### src/rtl/update_unpacker_pkg.sv
// Shared definitions for the SSSP update-stream reader: line geometry, FSM states
// and the contiguous lane-mask helper.
package update_stream_pkg;

    localparam int ENTRIES_PER_LINE = 8;
    localparam int LANES            = 4;
    localparam int LINE_W           = 512;

    typedef enum logic [2:0] {
        IDLE,
        LOAD,
        EMIT_LO,
        EMIT_HI,
        FIN
    } state_e;

    // Low n bits set; n saturates at LANES.
    function automatic logic [LANES-1:0] lane_mask(input logic [2:0] n);
        logic [LANES-1:0] m;
        case (n)
            3'd0:    m = 4'b0000;
            3'd1:    m = 4'b0001;
            3'd2:    m = 4'b0011;
            3'd3:    m = 4'b0111;
            default: m = 4'b1111;
        endcase
        return m;
    endfunction

endpackage

### src/rtl/update_unpacker_if.sv
// Line-in / lane-out bus of the update unpacker. The slave modport is the
// unpacker itself; the master side is the read DMA plus the apply stage.
interface update_unpacker_if #(
    parameter int ENTRY_W = 64
);
    import update_stream_pkg::*;

    logic [LINE_W-1:0]        word_in;
    logic                     word_in_valid;
    logic                     word_in_ready;
    logic [LANES*ENTRY_W-1:0] lane_out;
    logic [LANES-1:0]         lane_valid;
    logic                     out_ready;
    logic                     last_out;

    modport slave (
        input  word_in,
        input  word_in_valid,
        input  out_ready,
        output word_in_ready,
        output lane_out,
        output lane_valid,
        output last_out
    );

    modport master (
        output word_in,
        output word_in_valid,
        output out_ready,
        input  word_in_ready,
        input  lane_out,
        input  lane_valid,
        input  last_out
    );

endinterface

### src/rtl/update_unpacker.sv
// Unpacks 8-entry update lines into up to 4 entries per beat for the apply lanes,
// trimming the final partial line so exactly entry_count entries are emitted.
//
// state   | meaning
// --------+-----------------------------------------------------------
// IDLE    | waiting for start
// LOAD    | waiting for the next line (word_in_ready=1)
// EMIT_LO | presenting slots 0..3 of the held line
// EMIT_HI | presenting slots 4..7; may accept the next line in parallel
// FIN     | pass complete, done raised, back to IDLE next cycle
module update_unpacker
    import update_stream_pkg::*;
#(
    parameter int COUNT_W = 32,
    parameter int ENTRY_W = 64    // fixed by the line format; only 64 is legal
) (
    input  logic               clk,
    input  logic               rst,
    input  logic               start,
    input  logic [COUNT_W-1:0] entry_count,
    update_unpacker_if.slave   bus,
    output logic               done,
    output logic [COUNT_W-1:0] entries_emitted
);

    localparam int HALF_W = (ENTRIES_PER_LINE / 2) * ENTRY_W;

    state_e             r_state;
    state_e             w_state_next;
    logic [HALF_W-1:0]  r_line_hi;
    logic [HALF_W-1:0]  r_lane_out;
    logic [LANES-1:0]   r_lane_valid;
    logic               r_last;
    logic               r_done;
    logic [COUNT_W-1:0] r_remaining;
    logic [COUNT_W-1:0] r_emitted;

    logic [2:0]         w_beat_n;
    logic [COUNT_W-1:0] w_rem_after;
    logic [COUNT_W-1:0] w_rem_src;
    logic [2:0]         w_src_n;
    logic               w_fire;
    logic               w_load;
    logic               w_ready;

    function automatic logic [2:0] min4(input logic [COUNT_W-1:0] v);
        return (v >= COUNT_W'(4)) ? 3'd4 : v[2:0];
    endfunction

    always_ff @(posedge clk) begin
        if (rst) r_state <= IDLE;
        else     r_state <= w_state_next;
    end

    always_comb begin
        w_state_next = r_state;
        w_ready      = 1'b0;
        w_fire       = 1'b0;
        w_load       = 1'b0;
        w_beat_n     = min4(r_remaining);
        w_rem_after  = r_remaining - COUNT_W'(w_beat_n);
        case (r_state)
            IDLE: begin
                if (start) w_state_next = (entry_count == '0) ? FIN : LOAD;
            end
            LOAD: begin
                w_ready = 1'b1;
                if (bus.word_in_valid) begin
                    w_load       = 1'b1;
                    w_state_next = EMIT_LO;
                end
            end
            EMIT_LO: begin
                if (bus.out_ready) begin
                    w_fire       = 1'b1;
                    w_state_next = (w_rem_after == '0) ? FIN : EMIT_HI;
                end
            end
            EMIT_HI: begin
                // Overlapped fetch keeps one line per two cycles when the DMA keeps up.
                w_ready = bus.out_ready && (w_rem_after != '0);
                if (bus.out_ready) begin
                    w_fire = 1'b1;
                    if (w_rem_after == '0) begin
                        w_state_next = FIN;
                    end else if (bus.word_in_valid) begin
                        w_load       = 1'b1;
                        w_state_next = EMIT_LO;
                    end else begin
                        w_state_next = LOAD;
                    end
                end
            end
            FIN:     w_state_next = IDLE;
            default: w_state_next = IDLE;
        endcase
        w_rem_src = w_fire ? w_rem_after : r_remaining;
        w_src_n   = min4(w_rem_src);
    end

    always_ff @(posedge clk) begin
        if (rst) begin
            r_line_hi    <= '0;
            r_lane_out   <= '0;
            r_lane_valid <= '0;
            r_last       <= 1'b0;
            r_done       <= 1'b0;
            r_remaining  <= '0;
            r_emitted    <= '0;
        end else begin
            if (r_state == IDLE && start) begin
                r_remaining <= entry_count;
                r_emitted   <= '0;
                r_done      <= 1'b0;
            end
            if (w_fire) begin
                r_remaining <= w_rem_after;
                r_emitted   <= r_emitted + COUNT_W'(w_beat_n);
            end
            if (w_state_next == FIN && r_state != FIN) r_done <= 1'b1;

            // Beat registers are loaded one cycle ahead so every lane output is a flop.
            if (w_load) begin
                r_line_hi    <= bus.word_in[LINE_W-1 -: HALF_W];
                r_lane_out   <= bus.word_in[HALF_W-1:0];
                r_lane_valid <= lane_mask(w_src_n);
                r_last       <= (w_rem_src <= COUNT_W'(4));
            end else if (w_fire) begin
                if (w_state_next == EMIT_HI) begin
                    r_lane_out   <= r_line_hi;
                    r_lane_valid <= lane_mask(w_src_n);
                    r_last       <= (w_rem_src <= COUNT_W'(4));
                end else begin
                    r_lane_valid <= '0;
                    r_last       <= 1'b0;
                end
            end
        end
    end

    assign bus.word_in_ready = w_ready;
    assign bus.lane_out      = r_lane_out;
    assign bus.lane_valid    = r_lane_valid;
    assign bus.last_out      = r_last;
    assign done              = r_done;
    assign entries_emitted   = r_emitted;

endmodule

### src/flat_wrapper.sv
// flat-port wrapper written by rule: the top's interface ports become plain ports
module update_unpacker_flat import update_stream_pkg::*;
#(
    parameter int COUNT_W = 32,
    parameter int ENTRY_W = 64                                                 
)
  (clk, rst, start, entry_count, done, entries_emitted, bus_word_in, bus_word_in_valid, bus_out_ready, bus_word_in_ready, bus_lane_out, bus_lane_valid, bus_last_out);
  update_unpacker_if #(.ENTRY_W(ENTRY_W)) bus_i ();
  input  logic clk;
  input  logic rst;
  input  logic start;
  input  logic [COUNT_W-1:0] entry_count;
  output logic done;
  output logic [COUNT_W-1:0] entries_emitted;
  input wire logic [$bits(bus_i.word_in)-1:0] bus_word_in;
  input wire logic [$bits(bus_i.word_in_valid)-1:0] bus_word_in_valid;
  input wire logic [$bits(bus_i.out_ready)-1:0] bus_out_ready;
  output wire logic [$bits(bus_i.word_in_ready)-1:0] bus_word_in_ready;
  output wire logic [$bits(bus_i.lane_out)-1:0] bus_lane_out;
  output wire logic [$bits(bus_i.lane_valid)-1:0] bus_lane_valid;
  output wire logic [$bits(bus_i.last_out)-1:0] bus_last_out;
  assign bus_i.word_in = bus_word_in;
  assign bus_i.word_in_valid = bus_word_in_valid;
  assign bus_i.out_ready = bus_out_ready;
  assign bus_word_in_ready = bus_i.word_in_ready;
  assign bus_lane_out = bus_i.lane_out;
  assign bus_lane_valid = bus_i.lane_valid;
  assign bus_last_out = bus_i.last_out;
  update_unpacker #(.COUNT_W(COUNT_W), .ENTRY_W(ENTRY_W)) u_core (.clk(clk), .rst(rst), .start(start), .entry_count(entry_count), .bus(bus_i), .done(done), .entries_emitted(entries_emitted));
endmodule
### config.mk
export PLATFORM = ihp-sg13g2
export DESIGN_NAME = update_unpacker_flat
export DESIGN_NICKNAME = d
export VERILOG_FILES = /design/src/rtl/update_unpacker_pkg.sv /design/src/rtl/update_unpacker_if.sv /design/src/rtl/update_unpacker.sv /design/src/flat_wrapper.sv
export SDC_FILE = /design/constraint.sdc
export NUM_CORES = 1
export LEC_CHECK = 0
export BUFFER_PORTS_ARGS = -buffer_cell sg13g2_buf_1
export CAP_MARGIN = 20
export CORE_AREA = 24 24 304 586
export CTS_CLUSTER_SIZE = 8
export DETAILED_ROUTE_END_ITERATION = 8
export DIE_AREA = 0 0 328 610
export PLACE_DENSITY_LB_ADDON = 0.1
export SYNTH_ARGS = -nofsm -noshare
export SYNTH_HDL_FRONTEND = slang
export SYNTH_SLANG_ARGS = --single-unit
### constraint.sdc
create_clock -name clk -period 2 [get_ports clk]
set_input_delay 0.4 -clock clk [delete_from_list [all_inputs] [get_ports clk]]
set_output_delay 0.4 -clock clk [all_outputs]
set_load 0.05 [all_outputs]
### Word level (Yosys, flattened, before mapping)

Cells that the tools add are included.

* word-level logic and storage cells: 71
* output and inout port bits: 295
* register bits after elaboration: 585

* add/sub/neg operators: 2
* eq/ne operators: 9
* reduce and logical (&&, ||, !) cells: 14
* order comparisons: 3
* mux-type cells: 35

Operator list (number)
* 256-bit two-way mux: 3
* 32-bit two-way mux: 5
* 32-bit by 3-bit greater-or-equal comparator with 1-bit output (second input constant): 2
* 32-bit zero test: 2
* 32-bit by 3-bit adder with 32-bit output: 1
* 32-bit by 3-bit <= comparator with 1-bit output (second input constant): 1
* 32-bit nonzero test: 1
* 32-bit by 3-bit subtractor with 32-bit output: 1
* 3-bit two-way mux: 9
* 4-bit one-hot mux with 4 select lines: 1
* 3-bit by 2-bit == test with 1-bit output (second input constant): 5
* 4-bit two-way mux: 3
* 3-bit one-hot mux with 4 select lines: 1
* 1-bit two-way mux: 10
* 2-bit nonzero test: 4
* 3-bit by 1-bit == test with 1-bit output (second input constant): 2
* 3-bit zero test: 2
* 1-bit one-hot mux with 2 select lines: 2
* 3-bit == test (second input constant): 1
* 1-bit logical AND: 3
* 3-bit != test (second input constant): 1
* 2-bit two-way mux: 1
* 2-bit AND reduction: 1
* 2-bit OR reduction: 1

### Depth between registers and ports, before layout

Gate-level depths: netlist of run 1.

* depth in word-level cells: 11
* depth in mapped cells: 12
* gate-level depth less buffers: 6

### Least setup slack after synthesis of run 1

Ideal clock, no wire load.

* kind: register to register
* start: register u_core.r_emitted[7], in the netlist u_core.entries_emitted[7]
* end: register u_core.r_emitted[20], in the netlist u_core.entries_emitted[20]
* setup time: 122 ps
* setup slack: 327 ps
* data arrival time: 1551 ps
* path buffers: 3
* cell stages (with the launch flop): 10
* period minus slack after synthesis: 1673 ps
* path through: dfrbpq_1 nand3_1 or3_1 buf_1 or4_1 a21o_1 buf_1 buf_2 nor3_1 mux2_1

* longest elaborated chain between the ends: 2

RTL lines
* start: declaration: RTL line update_unpacker.sv:36 `logic [COUNT_W-1:0] r_emitted;`
* start signal: assignment: RTL line update_unpacker.sv:118 `r_emitted <= r_emitted + COUNT_W'(w_beat_n);`
* 32-bit by 3-bit adder with 32-bit output: RTL line update_unpacker.sv:118
* 32-bit two-way mux: RTL line update_unpacker.sv:116 `if (w_fire) begin`

Every way passes these cells.
A chain may end at the register's enable or synchronous reset.

### Worst setup path in the final report of run 1

* start: register u_core.r_remaining[15]
* end: output bus_word_in_ready

* longest elaborated chain between the ends: 6

RTL lines
* start: declaration: RTL line update_unpacker.sv:35 `logic [COUNT_W-1:0] r_remaining;`
* start signal: assignment: RTL line update_unpacker.sv:112 `r_remaining <= entry_count;`
* start signal: assignment: RTL line update_unpacker.sv:117 `r_remaining <= w_rem_after;`
* 32-bit by 3-bit greater-or-equal comparator with 1-bit output: RTL line update_unpacker.sv:47 `return (v >= COUNT_W'(4)) ? 3'd4 : v[2:0];`
* 3-bit two-way mux: RTL line update_unpacker.sv:47
* 32-bit by 3-bit subtractor with 32-bit output (*): RTL line update_unpacker.sv:61 `w_rem_after = r_remaining - COUNT_W'(w_beat_n);`
* 32-bit nonzero test (*): RTL line update_unpacker.sv:81 `w_ready = bus.out_ready && (w_rem_after != '0);`
* 1-bit logical AND (*): RTL line update_unpacker.sv:81
* 1-bit one-hot mux with 2 select lines (*): RTL line update_unpacker.sv:62 `case (r_state)`
* end: declaration: RTL line flat_wrapper.sv:18 `output wire logic [$bits(bus_i.word_in_ready)-1:0] bus_word_in_ready;`

Every way passes the cells marked *; elsewhere a longest branch is shown, timed or not.

==> results of run 1 <==
==> power by group <==
| part | switching (mW) | internal (mW) |
|---|---|---|
| clock | 3.78 | 7.11 |
| combinational | 3.33 | 1.87 |
| sequential | 0.382 | 17.2 |
==> metal layers <==
metal   vias up  part of all wire, %  track usage [%]
Metal5        -                0.015                0
Metal4        7                  1.6                0
Metal3      325                   49             17.7
Metal2    12071                   49             23.4
Metal1    14296                    -                -
==> metrics by stage <==
step / setup WS (ns) / cell area, um2 / hold slack (ns) / std cells
2_1_floorplan: 0.327 / 58700 / 0.284 / 3769
3_3_place_gp: -0.134 / 66300 / 0.286 / 4831
3_5_place_dp: -0.149 / 66300 / 0.290 / 4834
4_1_cts: -0.0521 / 70800 / 0.106 / 4935
5_1_grt: -0.0618 / 71900 / 0.116 / 4956
6_report: 0.105 / 71900 / 0.221 / 4956
==> logic make-up (layout without fill, tap and decap cells) <==
logic type	Yosys count	after routing	synth area share [%]
XOR/XNOR	1	1	0.0267
buffers and inverters	620	1807	11.0
multiplexers	21	21	0.700
AO/OA/AOI/OAI	896	896	20.3
AND/OR/NAND/NOR	1061	1061	15.4
flip-flops	585	585	52.6
other	1	585	0.0133
==> repair_timing <==
item / 4_1_cts / 5_1_grt
resized for setup: 7 / 111
hold buffers: 0 / 0
setup endpoints to repair: 132 / 304
setup buffers: 2 / 21
pin swaps: 3 / 42
==> cell usage in the layout, fill, tap and decap left out, types with 5 or more instances in the layout <==
master    instances
buf_1          1169
nand2_1         805
tiehi           585
dfrbpq_1        584
a21oi_1         316
inv_1           297
a221oi_1        264
a21oi_2         258
buf_16          122
buf_8            83
buf_2            81
buf_4            55
nor2_1           53
nor3_1           43
nand3_1          34
nor4_1           31
o21ai_1          29
mux2_1           21
a22oi_1          20
and2_1           15
nand4_1          13
nand3b_1         12
or3_1            11
or4_1            10
a21o_1            8
and3_1            7
or2_1             6
and4_1            5
==> layout make-up <==
class,instances,area (um2)
clock buffer,98,4450
clock inverter,1,5.44
fill,9687,84700
inverter,296,1610
multi-input combinational,1979,19800
sequential,585,28700
tie,585,4250
timing repair buffer,1412,13100
==> flip-flops by register name, indices dropped and copies added, names as in the netlist <==
signal	count
u_core.bus.last_out	1
u_core.r_remaining	32
u_core.r_state	3
u_core.r_line_hi	256
u_core.bus.lane_out	256
u_core.bus.lane_valid	4
u_core.entries_emitted	32
u_core.done	1
==> worst max-delay path by stage <==
| stage | startpoint | cells after the start | endpoint |
|---|---|---|---|
| after detailed placement | bus_word_in_valid | 9 | u_core.bus.lane_out[19]$_SDFFE_PP0P_ |
| after global placement | bus_word_in_valid | 9 | u_core.bus.lane_out[19]$_SDFFE_PP0P_ |
| after global routing | u_core.r_remaining[23]$_SDFFE_PP0P_ | 13 | u_core.bus.lane_out[116]$_SDFFE_PP0P_ |
| after CTS | u_core.r_remaining[12]$_SDFFE_PP0P_ | 7 | bus_word_in_ready |
| after floorplan | u_core.entries_emitted[7]$_SDFFE_PP0P_ | 9 | u_core.entries_emitted[20]$_SDFFE_PP0P_ |
| final | u_core.r_remaining[15]$_SDFFE_PP0P_ | 7 | bus_word_in_ready |
==> worst register-to-register path, delay by kind of cell (launching register included) <==
| family | cells | stage delay [ns] |
|---|---|---|
| AO/OA/AOI/OAI | 3 | 0.29 |
| buffers and inverters | 6 | 0.67 |
| flip-flops | 1 | 0.21 |
| AND/OR/NAND/NOR | 3 | 0.59 |
==> out/metrics.yaml, run 1 <==
cts_root_buf: "buf_16"
drv_fanout: 1
syn2layout_area_growth_pct: 32.0
synth_top_flop_cell: "dfrbpq_1"
ys_types: 34
fin_util_pct: 45.9
netlist_top_cells_count: "nand2_1 (806), dfrbpq_1 (585), a21oi_1 (318), inv_1 (296), a221oi_1 (264)"
netlist_instances: 3185
fin_crit_sh_pct: 94.8
yosysSeqAreaShare_pct: 52.6
fin_setup_tns_ns: 0
grt_setup_unrepaired: "yes"
r2r-start: "u_core.r_remaining[15]$_SDFFE_PP0P_"
grt_pass1_wl_um: 225000
nets: 5499
drt-metal2-wl_um: 78400
final_max_slew_viol_count: 0
hold_violations: 0
yosysWarnings: 1
grt_max_degree: 17
worst-setup-path-type: "reg2out"
power.leakage_nw: 5620
cts_max_level: 4
crit_family: "simple AND/OR/NAND/NOR gates"
io_buffers: 843
cp_data_required_time_ns: 1.60
arrival_ns: 1.50
synth-seq-cells: 585
cpMaxStageDelayCell: "and4_2"
wl_metal4_um: 2550
core_mm2: 0.157
worstPathMaxFanout: 3
antenna_found_initial: 0
end_kind: "primary output"
ant_nets: 0
grt_pass1_vias: 28379
ios: 844
r2r_cells: 12
min_delay_path_depth: 3
yosysTopAreaCell: "dfrbpq_1"
ir_worst_vdd_mv: 14.0
drtIter0Drc: 1390
worstPathCellList: "nor4_2, and4_2, nand4_1, buf_1, nand2_2, a21oi_2, buf_8"
die-width_um: 328
cts_sinks: 585
firstDrtPassIters: 4
antenna_cells: 0
finalWeightedCongestion: 0.616
cp-start-kind: "register"
syn_area_per_cell_um2: 17.1
hp-start: "bus_word_in[436]"
reg2reg_to: "u_core.bus.lane_out[138]$_SDFFE_PP0P_"
start_util_pct: 34.8
route.detailed.drc: 0
violations: "max-fanout violations"
max_stage_delay_ns: 0.24
metal3_length_um: 77900
drive_above_1_share_pct: 12.3
dp_hpwl_um: 135000
path_clk_slew_ns: 0.03
via_per_inst: 5.39
syn_area_mm2: 0.0545
power_mw: 33.6
cp_num_buf_inv: 2
skew_ns: 0.0144
synth_most_common_cell: "nand2_1"
track_usage_pct: 10.2
synth.area.top_cells: "dfrbpq_1 (53%), nand2_1 (11%), a221oi_1 (7.0%), a21oi_2 (6.8%), a21oi_1 (5.3%)"
cts.path.max_buffers: 3
die_area_mm2: 0.200
die_y_um: 610
r2r_slack_ns: 0.11
synth_top_area_share_pct: 52.6
relSlewSlack_pct: 87.3
numCtsBuffers: 91
cts_tree: "built"
status: "finished with violations"
rows: 148
wl_um: 159000
n_tap_cell: 0
fin_crit_ns: 1.90
clock.fmax_mhz: 528
hold_path_class: "in2reg"
grt_overflow: 0
tightest_slew_ns: 0.319
power_density_mw_per_mm2: 468
hold_path_end: "u_core.r_line_hi[180]$_SDFFE_PP0P_"
num_vias: 26699
insertion_delay_ns: 0.35
maxCapViolations: 0
wl_per_cell_um: 32.1
setup_violations: 0
(Power assumes the default switching activity.)
==> run 2: changes to the inputs <==
==> constraint.sdc (replaced) <==
create_clock -name clk -period 2 [get_ports clk]
set_input_delay 0 -clock clk [delete_from_list [all_inputs] [get_ports clk]]
set_output_delay 0 -clock clk [all_outputs]
set_load 0.01 [all_outputs]
==> out/metrics.yaml, run 2 (same netlist as run 1, synthesis figures left out) <==
status: "finished with violations"  # unchanged
violations: "max-fanout violations"  # unchanged
cts.path.max_buffers: 3  # unchanged
path_clk_slew_ns: 0.03  # about the same
worstPathMaxFanout: 7  # was 3
dpl_cell_area_mm2: 0.0658  # was 0.0663 mm2
hold_violations: 0  # unchanged
n_tap_cell: 0  # unchanged
wl_um: 167000  # was 159000 um
power_switching_mw: 6.73  # was 7.49 mW
cp-start-kind: "register"  # unchanged
arrival_ns: 2.12  # was 1.50 ns
finalWeightedCongestion: 0.621  # was 0.616
fillers: 8857  # was 9687
insertion_delay_ns: 0.35  # about the same
design_area_mm2: 0.0797  # was 0.0719 mm2
start_util_pct: 34.8  # unchanged
cts_max_level: 4  # unchanged
power_density_mw_per_mm2: 417  # was 468 mW/mm2
nets: 6001  # was 5499
grt_pass1_wl_um: 241000  # was 225000 um
track_usage_pct: 10.7  # was 10.2%
cpMaxStageDelayCell: "dlygate4sd3_1"  # was and4_2
clock.fmax_mhz: 527  # was 528 MHz
setup_violations: 0  # unchanged
wl_per_cell_um: 30.6  # was 32.1 um
die-width_um: 328  # unchanged
grt_setup_unrepaired: "yes"  # unchanged
drtIter0Drc: 1663  # was 1390
tightest_slew_ns: 0.532  # was 0.319 ns
cts_tree: "built"  # unchanged
comb_power_share_pct: 14.5  # was 15.5%
switching_share_pct: 20.2  # was 22.3%
worstPathCellList: "or4_1, nor2_2, buf_1, and3_1, buf_2, nand3_1, a21oi_1, nor4_1, dlygate4sd3_1"  # was nor4_2, and4_2, nand4_1, buf_1, nand2_2, a21oi_2, buf_8
antenna_cells: 0  # unchanged
fin_crit_ns: 1.90  # about the same
seqPwrFrac_pct: 52.7  # was 52.1%
maxCapViolations: 0  # unchanged
cp_data_required_time_ns: 2.22  # was 1.60 ns
layout_common_cells: "buf_1 (1148), nand2_1 (806), tiehi (585)"  # was buf_1 (1169), nand2_1 (805), tiehi (585)
min_delay_path_depth: 4  # was 3
dp_cells: 4804  # was 4834
cts_sinks: 585  # unchanged
drv_fanout: 1  # unchanged
grt_max_degree: 17  # unchanged
end_kind: "register"  # was primary output
antenna_found_initial: 0  # unchanged
grt_pass1_vias: 30836  # was 28379
dp_hpwl_um: 134000  # was 135000 um
numCtsBuffers: 91  # unchanged
p_int_mw: 26.5  # was 26.1 mW
r2r_cells: 9  # was 12
core_mm2: 0.157  # unchanged
grt_overflow: 0  # unchanged
rows: 148  # unchanged
fin_crit_sh_pct: 94.8  # about the same
route.detailed.drc: 0  # unchanged
ant_nets: 0  # unchanged
worst-setup-path-type: "reg2reg"  # was reg2out
hold_path_class: "in2reg"  # unchanged
die_area_mm2: 0.200  # unchanged
ios: 844  # unchanged
die_y_um: 610  # unchanged
via_per_inst: 5.35  # was 5.39
syn2layout_area_growth_pct: 46.4  # was 32.0%
io_buffers: 843  # unchanged
max_stage_delay_ns: 0.38  # was 0.24 ns
skew_ns: 0.0102  # was 0.0144 ns
power_frac_clock_pct: 32.7  # was 32.4%
relSlewSlack_pct: 78.8  # was 87.3%
fin_util_pct: 50.9  # was 45.9%
final_max_slew_viol_count: 0  # unchanged
stdcell_count: 5458  # was 4956
power.leakage_nw: 5350  # was 5620 nW
num_vias: 29196  # was 26699
regArea_mm2: 0.0287  # about the same
cts_root_buf: "buf_16"  # unchanged
final_common_cell: "buf_1"  # unchanged
multiInputGateArea_mm2: 0.0198  # about the same
drive_above_1_share_pct: 10.7  # was 12.3%
ir_worst_vdd_mv: 13.1  # was 14.0 mV
firstDrtPassIters: 7  # was 4
run 2: power groups by stage:
stage               clock network [mW]  logic, mW  registers (mW)
floorplan                            0       2.44            17.7
global placement                     0       4.01            17.7
detailed placement                   0       4.01            17.7
CTS                               11.0       4.70            17.6
global route                      11.5       5.33            17.6
finish                            10.9       4.83            17.6
run 2: timing repair:
action                                 4_1_cts  5_1_grt
pin swaps                                    2       23
setup buffers                                2        7
hold buffers                               546        0
setup endpoints to repair                   90      330
endpoints found under the hold margin      546        0
gates resized for setup                      2       92
run 2: worst paths after layout:
check	startpoint	end	slack (ns)
max	u_core.r_remaining[25]$_SDFFE_PP0P_	u_core.r_state[1]$_SDFF_PP0_	0.10
min	bus_out_ready	u_core.r_state[2]$_SDFF_PP0_	0.1
max reg2reg	u_core.r_remaining[25]$_SDFFE_PP0P_	u_core.r_state[1]$_SDFF_PP0_	0.10
min reg2reg	u_core.bus.lane_out[228]$_SDFFE_PP0P_	u_core.bus.lane_out[228]$_SDFFE_PP0P_	0.30
run 2: metrics by stage:
stage | power (mW) | setup WS, ns | hold WS [ns] | setup TNS [ns]
global route | 34.4 | -0.0122 | 0.0181 | -0.0273
detailed placement | 21.7 | -0.178 | 0.173 | -3.63
finish | 33.3 | 0.103 | 0.0988 | 0
CTS | 33.3 | 0.0370 | 0.00116 | 0
floorplan | 20.1 | 0.343 | 0.106 | 0
global placement | 21.7 | -0.0605 | 0.173 | -1.54
run 2: worst max-delay path: cells and delay by family, from the launching register on:
family / cells / cell delay [ns]
AOI/OAI and AO/OA: 1 / 0.10
buffers and inverters: 3 / 0.70
DFF: 1 / 0.21
and+or+nand+nor: 5 / 0.75
run 2: cell type report:
cell class | instances | share of cell area [%]
flip-flops and latches | 585 | 35.9
clock inverters | 1 | 0.00683
tie cells | 585 | 5.32
clock buffers | 98 | 5.57
inverters | 296 | 2.02
repair buffers | 1914 | 26.3
multi-input cells | 1979 | 24.9
run 2: per-layer routing:
layer / wire length, um / up-vias / share of wire [%] / global-route usage, %
Metal5: 0 / - / 0 / 0
Metal4: 4340 / 0 / 2.6 / 0.376
Metal3: 79700 / 499 / 48 / 18.2
Metal2: 82900 / 13384 / 50 / 24.9
Metal1: - / 15313 / - / -
==> run 3: changes to the inputs <==
CORE_AREA = 24 24 264 505   (was 24 24 304 586)
DIE_AREA = 0 0 288 529   (was 0 0 328 610)
==> out/metrics.yaml, run 3 (same netlist as run 1, synthesis figures left out) <==
design_area_mm2: 0.0792  # was 0.0797 mm2
hold_path_class: "in2reg"  # unchanged
grt_pass1_vias: 31356  # was 30836
clock.fmax_mhz: 533  # was 527 MHz
fin_util_pct: 69.3  # was 50.9%
die-width_um: 288  # was 328 um
worstPathMaxFanout: 7  # unchanged
cts_sinks: 585  # unchanged
arrival_ns: 2.05  # was 2.12 ns
fillers: 5257  # was 8857
wl_um: 165000  # was 167000 um
ir_worst_vdd_mv: 46.1  # was 13.1 mV
dpl_cell_area_mm2: 0.0652  # was 0.0658 mm2
cts_tree: "built"  # unchanged
power_mw: 33.1  # was 33.3 mW
final_max_slew_viol_count: 0  # unchanged
skew_ns: 0.0103  # was 0.0102 ns
grt_pass1_wl_um: 243000  # was 241000 um
fin_crit_ns: 1.87  # was 1.90 ns
dp_hpwl_um: 125000  # was 134000 um
fin_setup_tns_ns: 0  # unchanged
antenna_cells: 0  # unchanged
status: "finished with violations"  # unchanged
max_stage_delay_ns: 0.25  # was 0.38 ns
path_clk_slew_ns: 0.03  # about the same
firstDrtPassIters: 5  # was 7
finalWeightedCongestion: 0.639  # was 0.621
fin_crit_sh_pct: 93.7  # was 94.8%
cp_num_buf_inv: 4  # was 3
crit_family: "simple AND/OR/NAND/NOR gates"  # unchanged
cts_max_level: 4  # unchanged
cts.path.max_buffers: 3  # unchanged
hold_violations: 0  # unchanged
relSlewSlack_pct: 75.6  # was 78.8%
drv_fanout: 1  # unchanged
grt_max_degree: 17  # unchanged
cp-start-kind: "register"  # unchanged
track_usage_pct: 13.8  # was 10.7%
start_util_pct: 47.6  # was 34.8%
wl_per_cell_um: 30.3  # was 30.6 um
worst-setup-path-type: "reg2reg"  # unchanged
power.leakage_nw: 2800  # was 5350 nW
cts_root_buf: "buf_16"  # unchanged
setup_violations: 0  # unchanged
route.detailed.drc: 0  # unchanged
syn2layout_area_growth_pct: 45.5  # was 46.4%
die_y_um: 529  # was 610 um
nets: 5992  # was 6001
end_kind: "register"  # unchanged
violations: "max-fanout violations"  # unchanged
cp_data_required_time_ns: 2.18  # was 2.22 ns
rows: 126  # was 148
numCtsBuffers: 91  # unchanged
ios: 844  # unchanged
insertion_delay_ns: 0.33  # was 0.35 ns
die_area_mm2: 0.152  # was 0.200 mm2
tightest_slew_ns: 0.612  # was 0.532 ns
ant_nets: 0  # unchanged
final_common_cell: "buf_1"  # unchanged
layout_common_cells: "buf_1 (1174), nand2_1 (805), dfrbpq_1 (585), tiehi (585), dlygate4sd3_1 (547)"  # was buf_1 (1148), nand2_1 (806), tiehi (585)
cpMaxStageDelayCell: "and4_2"  # was dlygate4sd3_1
antenna_found_initial: 0  # unchanged
drive_above_1_share_pct: 10.1  # was 10.7%
num_vias: 30334  # was 29196
grt_overflow: 0  # unchanged
power_density_mw_per_mm2: 418  # was 417 mW/mm2
core_mm2: 0.114  # was 0.157 mm2
worstPathCellList: "nor4_2, and4_2, nand3_1, buf_1, a21oi_2, buf_8, buf_2, buf_1, a21oi_2, a221oi_1"  # was or4_1, nor2_2, buf_1, and3_1, buf_2, nand3_1, a21oi_1, nor4_1, dlygate4sd3_1
drtIter0Drc: 1959  # was 1663
via_per_inst: 5.57  # was 5.35
maxCapViolations: 0  # unchanged
n_tap_cell: 0  # unchanged
io_buffers: 843  # unchanged
==> run 3: cell types whose count changed in the layout (fill, tap and decap cells not counted), sizes merged <==
| cell | change |
|---|---|
| buf | -10 |
| dlygate4sd3 | +1 |
==> run 3: per-stage QoR <==
| step | cells | setup WS, ns | hold slack, ns |
|---|---|---|---|
| floorplan | 3769 | 0.343 | 0.106 |
| global placement | 4786 | -0.206 | 0.173 |
| detailed placement | 4790 | -0.375 | 0.176 |
| CTS | 5447 | 0.00113 | 0.0110 |
| global route | 5449 | -0.00868 | 0.0186 |
| finish | 5449 | 0.125 | 0.0500 |
==> run 3: area by class of cell <==
| cell class | count | area (um2) | area share (%) |
|---|---|---|---|
| multi-input cells | 1979 | 19800 | 25.0 |
| inverters | 296 | 1610 | 2.03 |
| clock inverters | 1 | 5.44 | 0.00687 |
| flip-flops and latches | 585 | 28700 | 36.2 |
| clock buffers | 98 | 4450 | 5.61 |
| tie cells | 585 | 4250 | 5.36 |
| repair buffers | 1905 | 20400 | 25.8 |
==> run 3: path summary, 6_finish.rpt <==
kind	start	endpoint	slack (ns)	depth (start not counted)
worst min-delay path	rst	u_core.entries_emitted[28]$_SDFFE_PP0P_	0.05	3
worst max register to register	u_core.r_remaining[12]$_SDFFE_PP0P_	u_core.bus.lane_out[89]$_SDFFE_PP0P_	0.13	10
worst min register to register	u_core.bus.lane_out[201]$_SDFFE_PP0P_	u_core.bus.lane_out[201]$_SDFFE_PP0P_	0.30	2
worst max-delay path	u_core.r_remaining[12]$_SDFFE_PP0P_	u_core.bus.lane_out[89]$_SDFFE_PP0P_	0.13	10
==> run 3: routing by layer <==
metal	wire [um]	share of wire (%)	global-route usage, %
Metal5	321	0.19	0.0846
Metal4	6040	3.7	0.310
Metal3	78700	48	23.5
Metal2	80200	49	32.3
==> run 3: timing repair <==
item / CTS / global route
gates resized for setup: 11 / 75
hold buffers: 547 / 0
pin swaps: 6 / 21
endpoints found under the hold margin: 547 / 0
endpoints found under the setup margin: 238 / 254
setup buffers: 11 / 5
==> run 3: power breakdown <==
group          internal (mW)  total [mW]  switching (mW)
clock                   7.11        10.8            3.66
sequential              17.2        17.6           0.406
combinational           2.19        4.78            2.59
==> run 3: worst min-delay path, stage by stage <==
cell and delay, ns:
buf_1 0.14, buf_1 0.13, a21oi_1 0.04
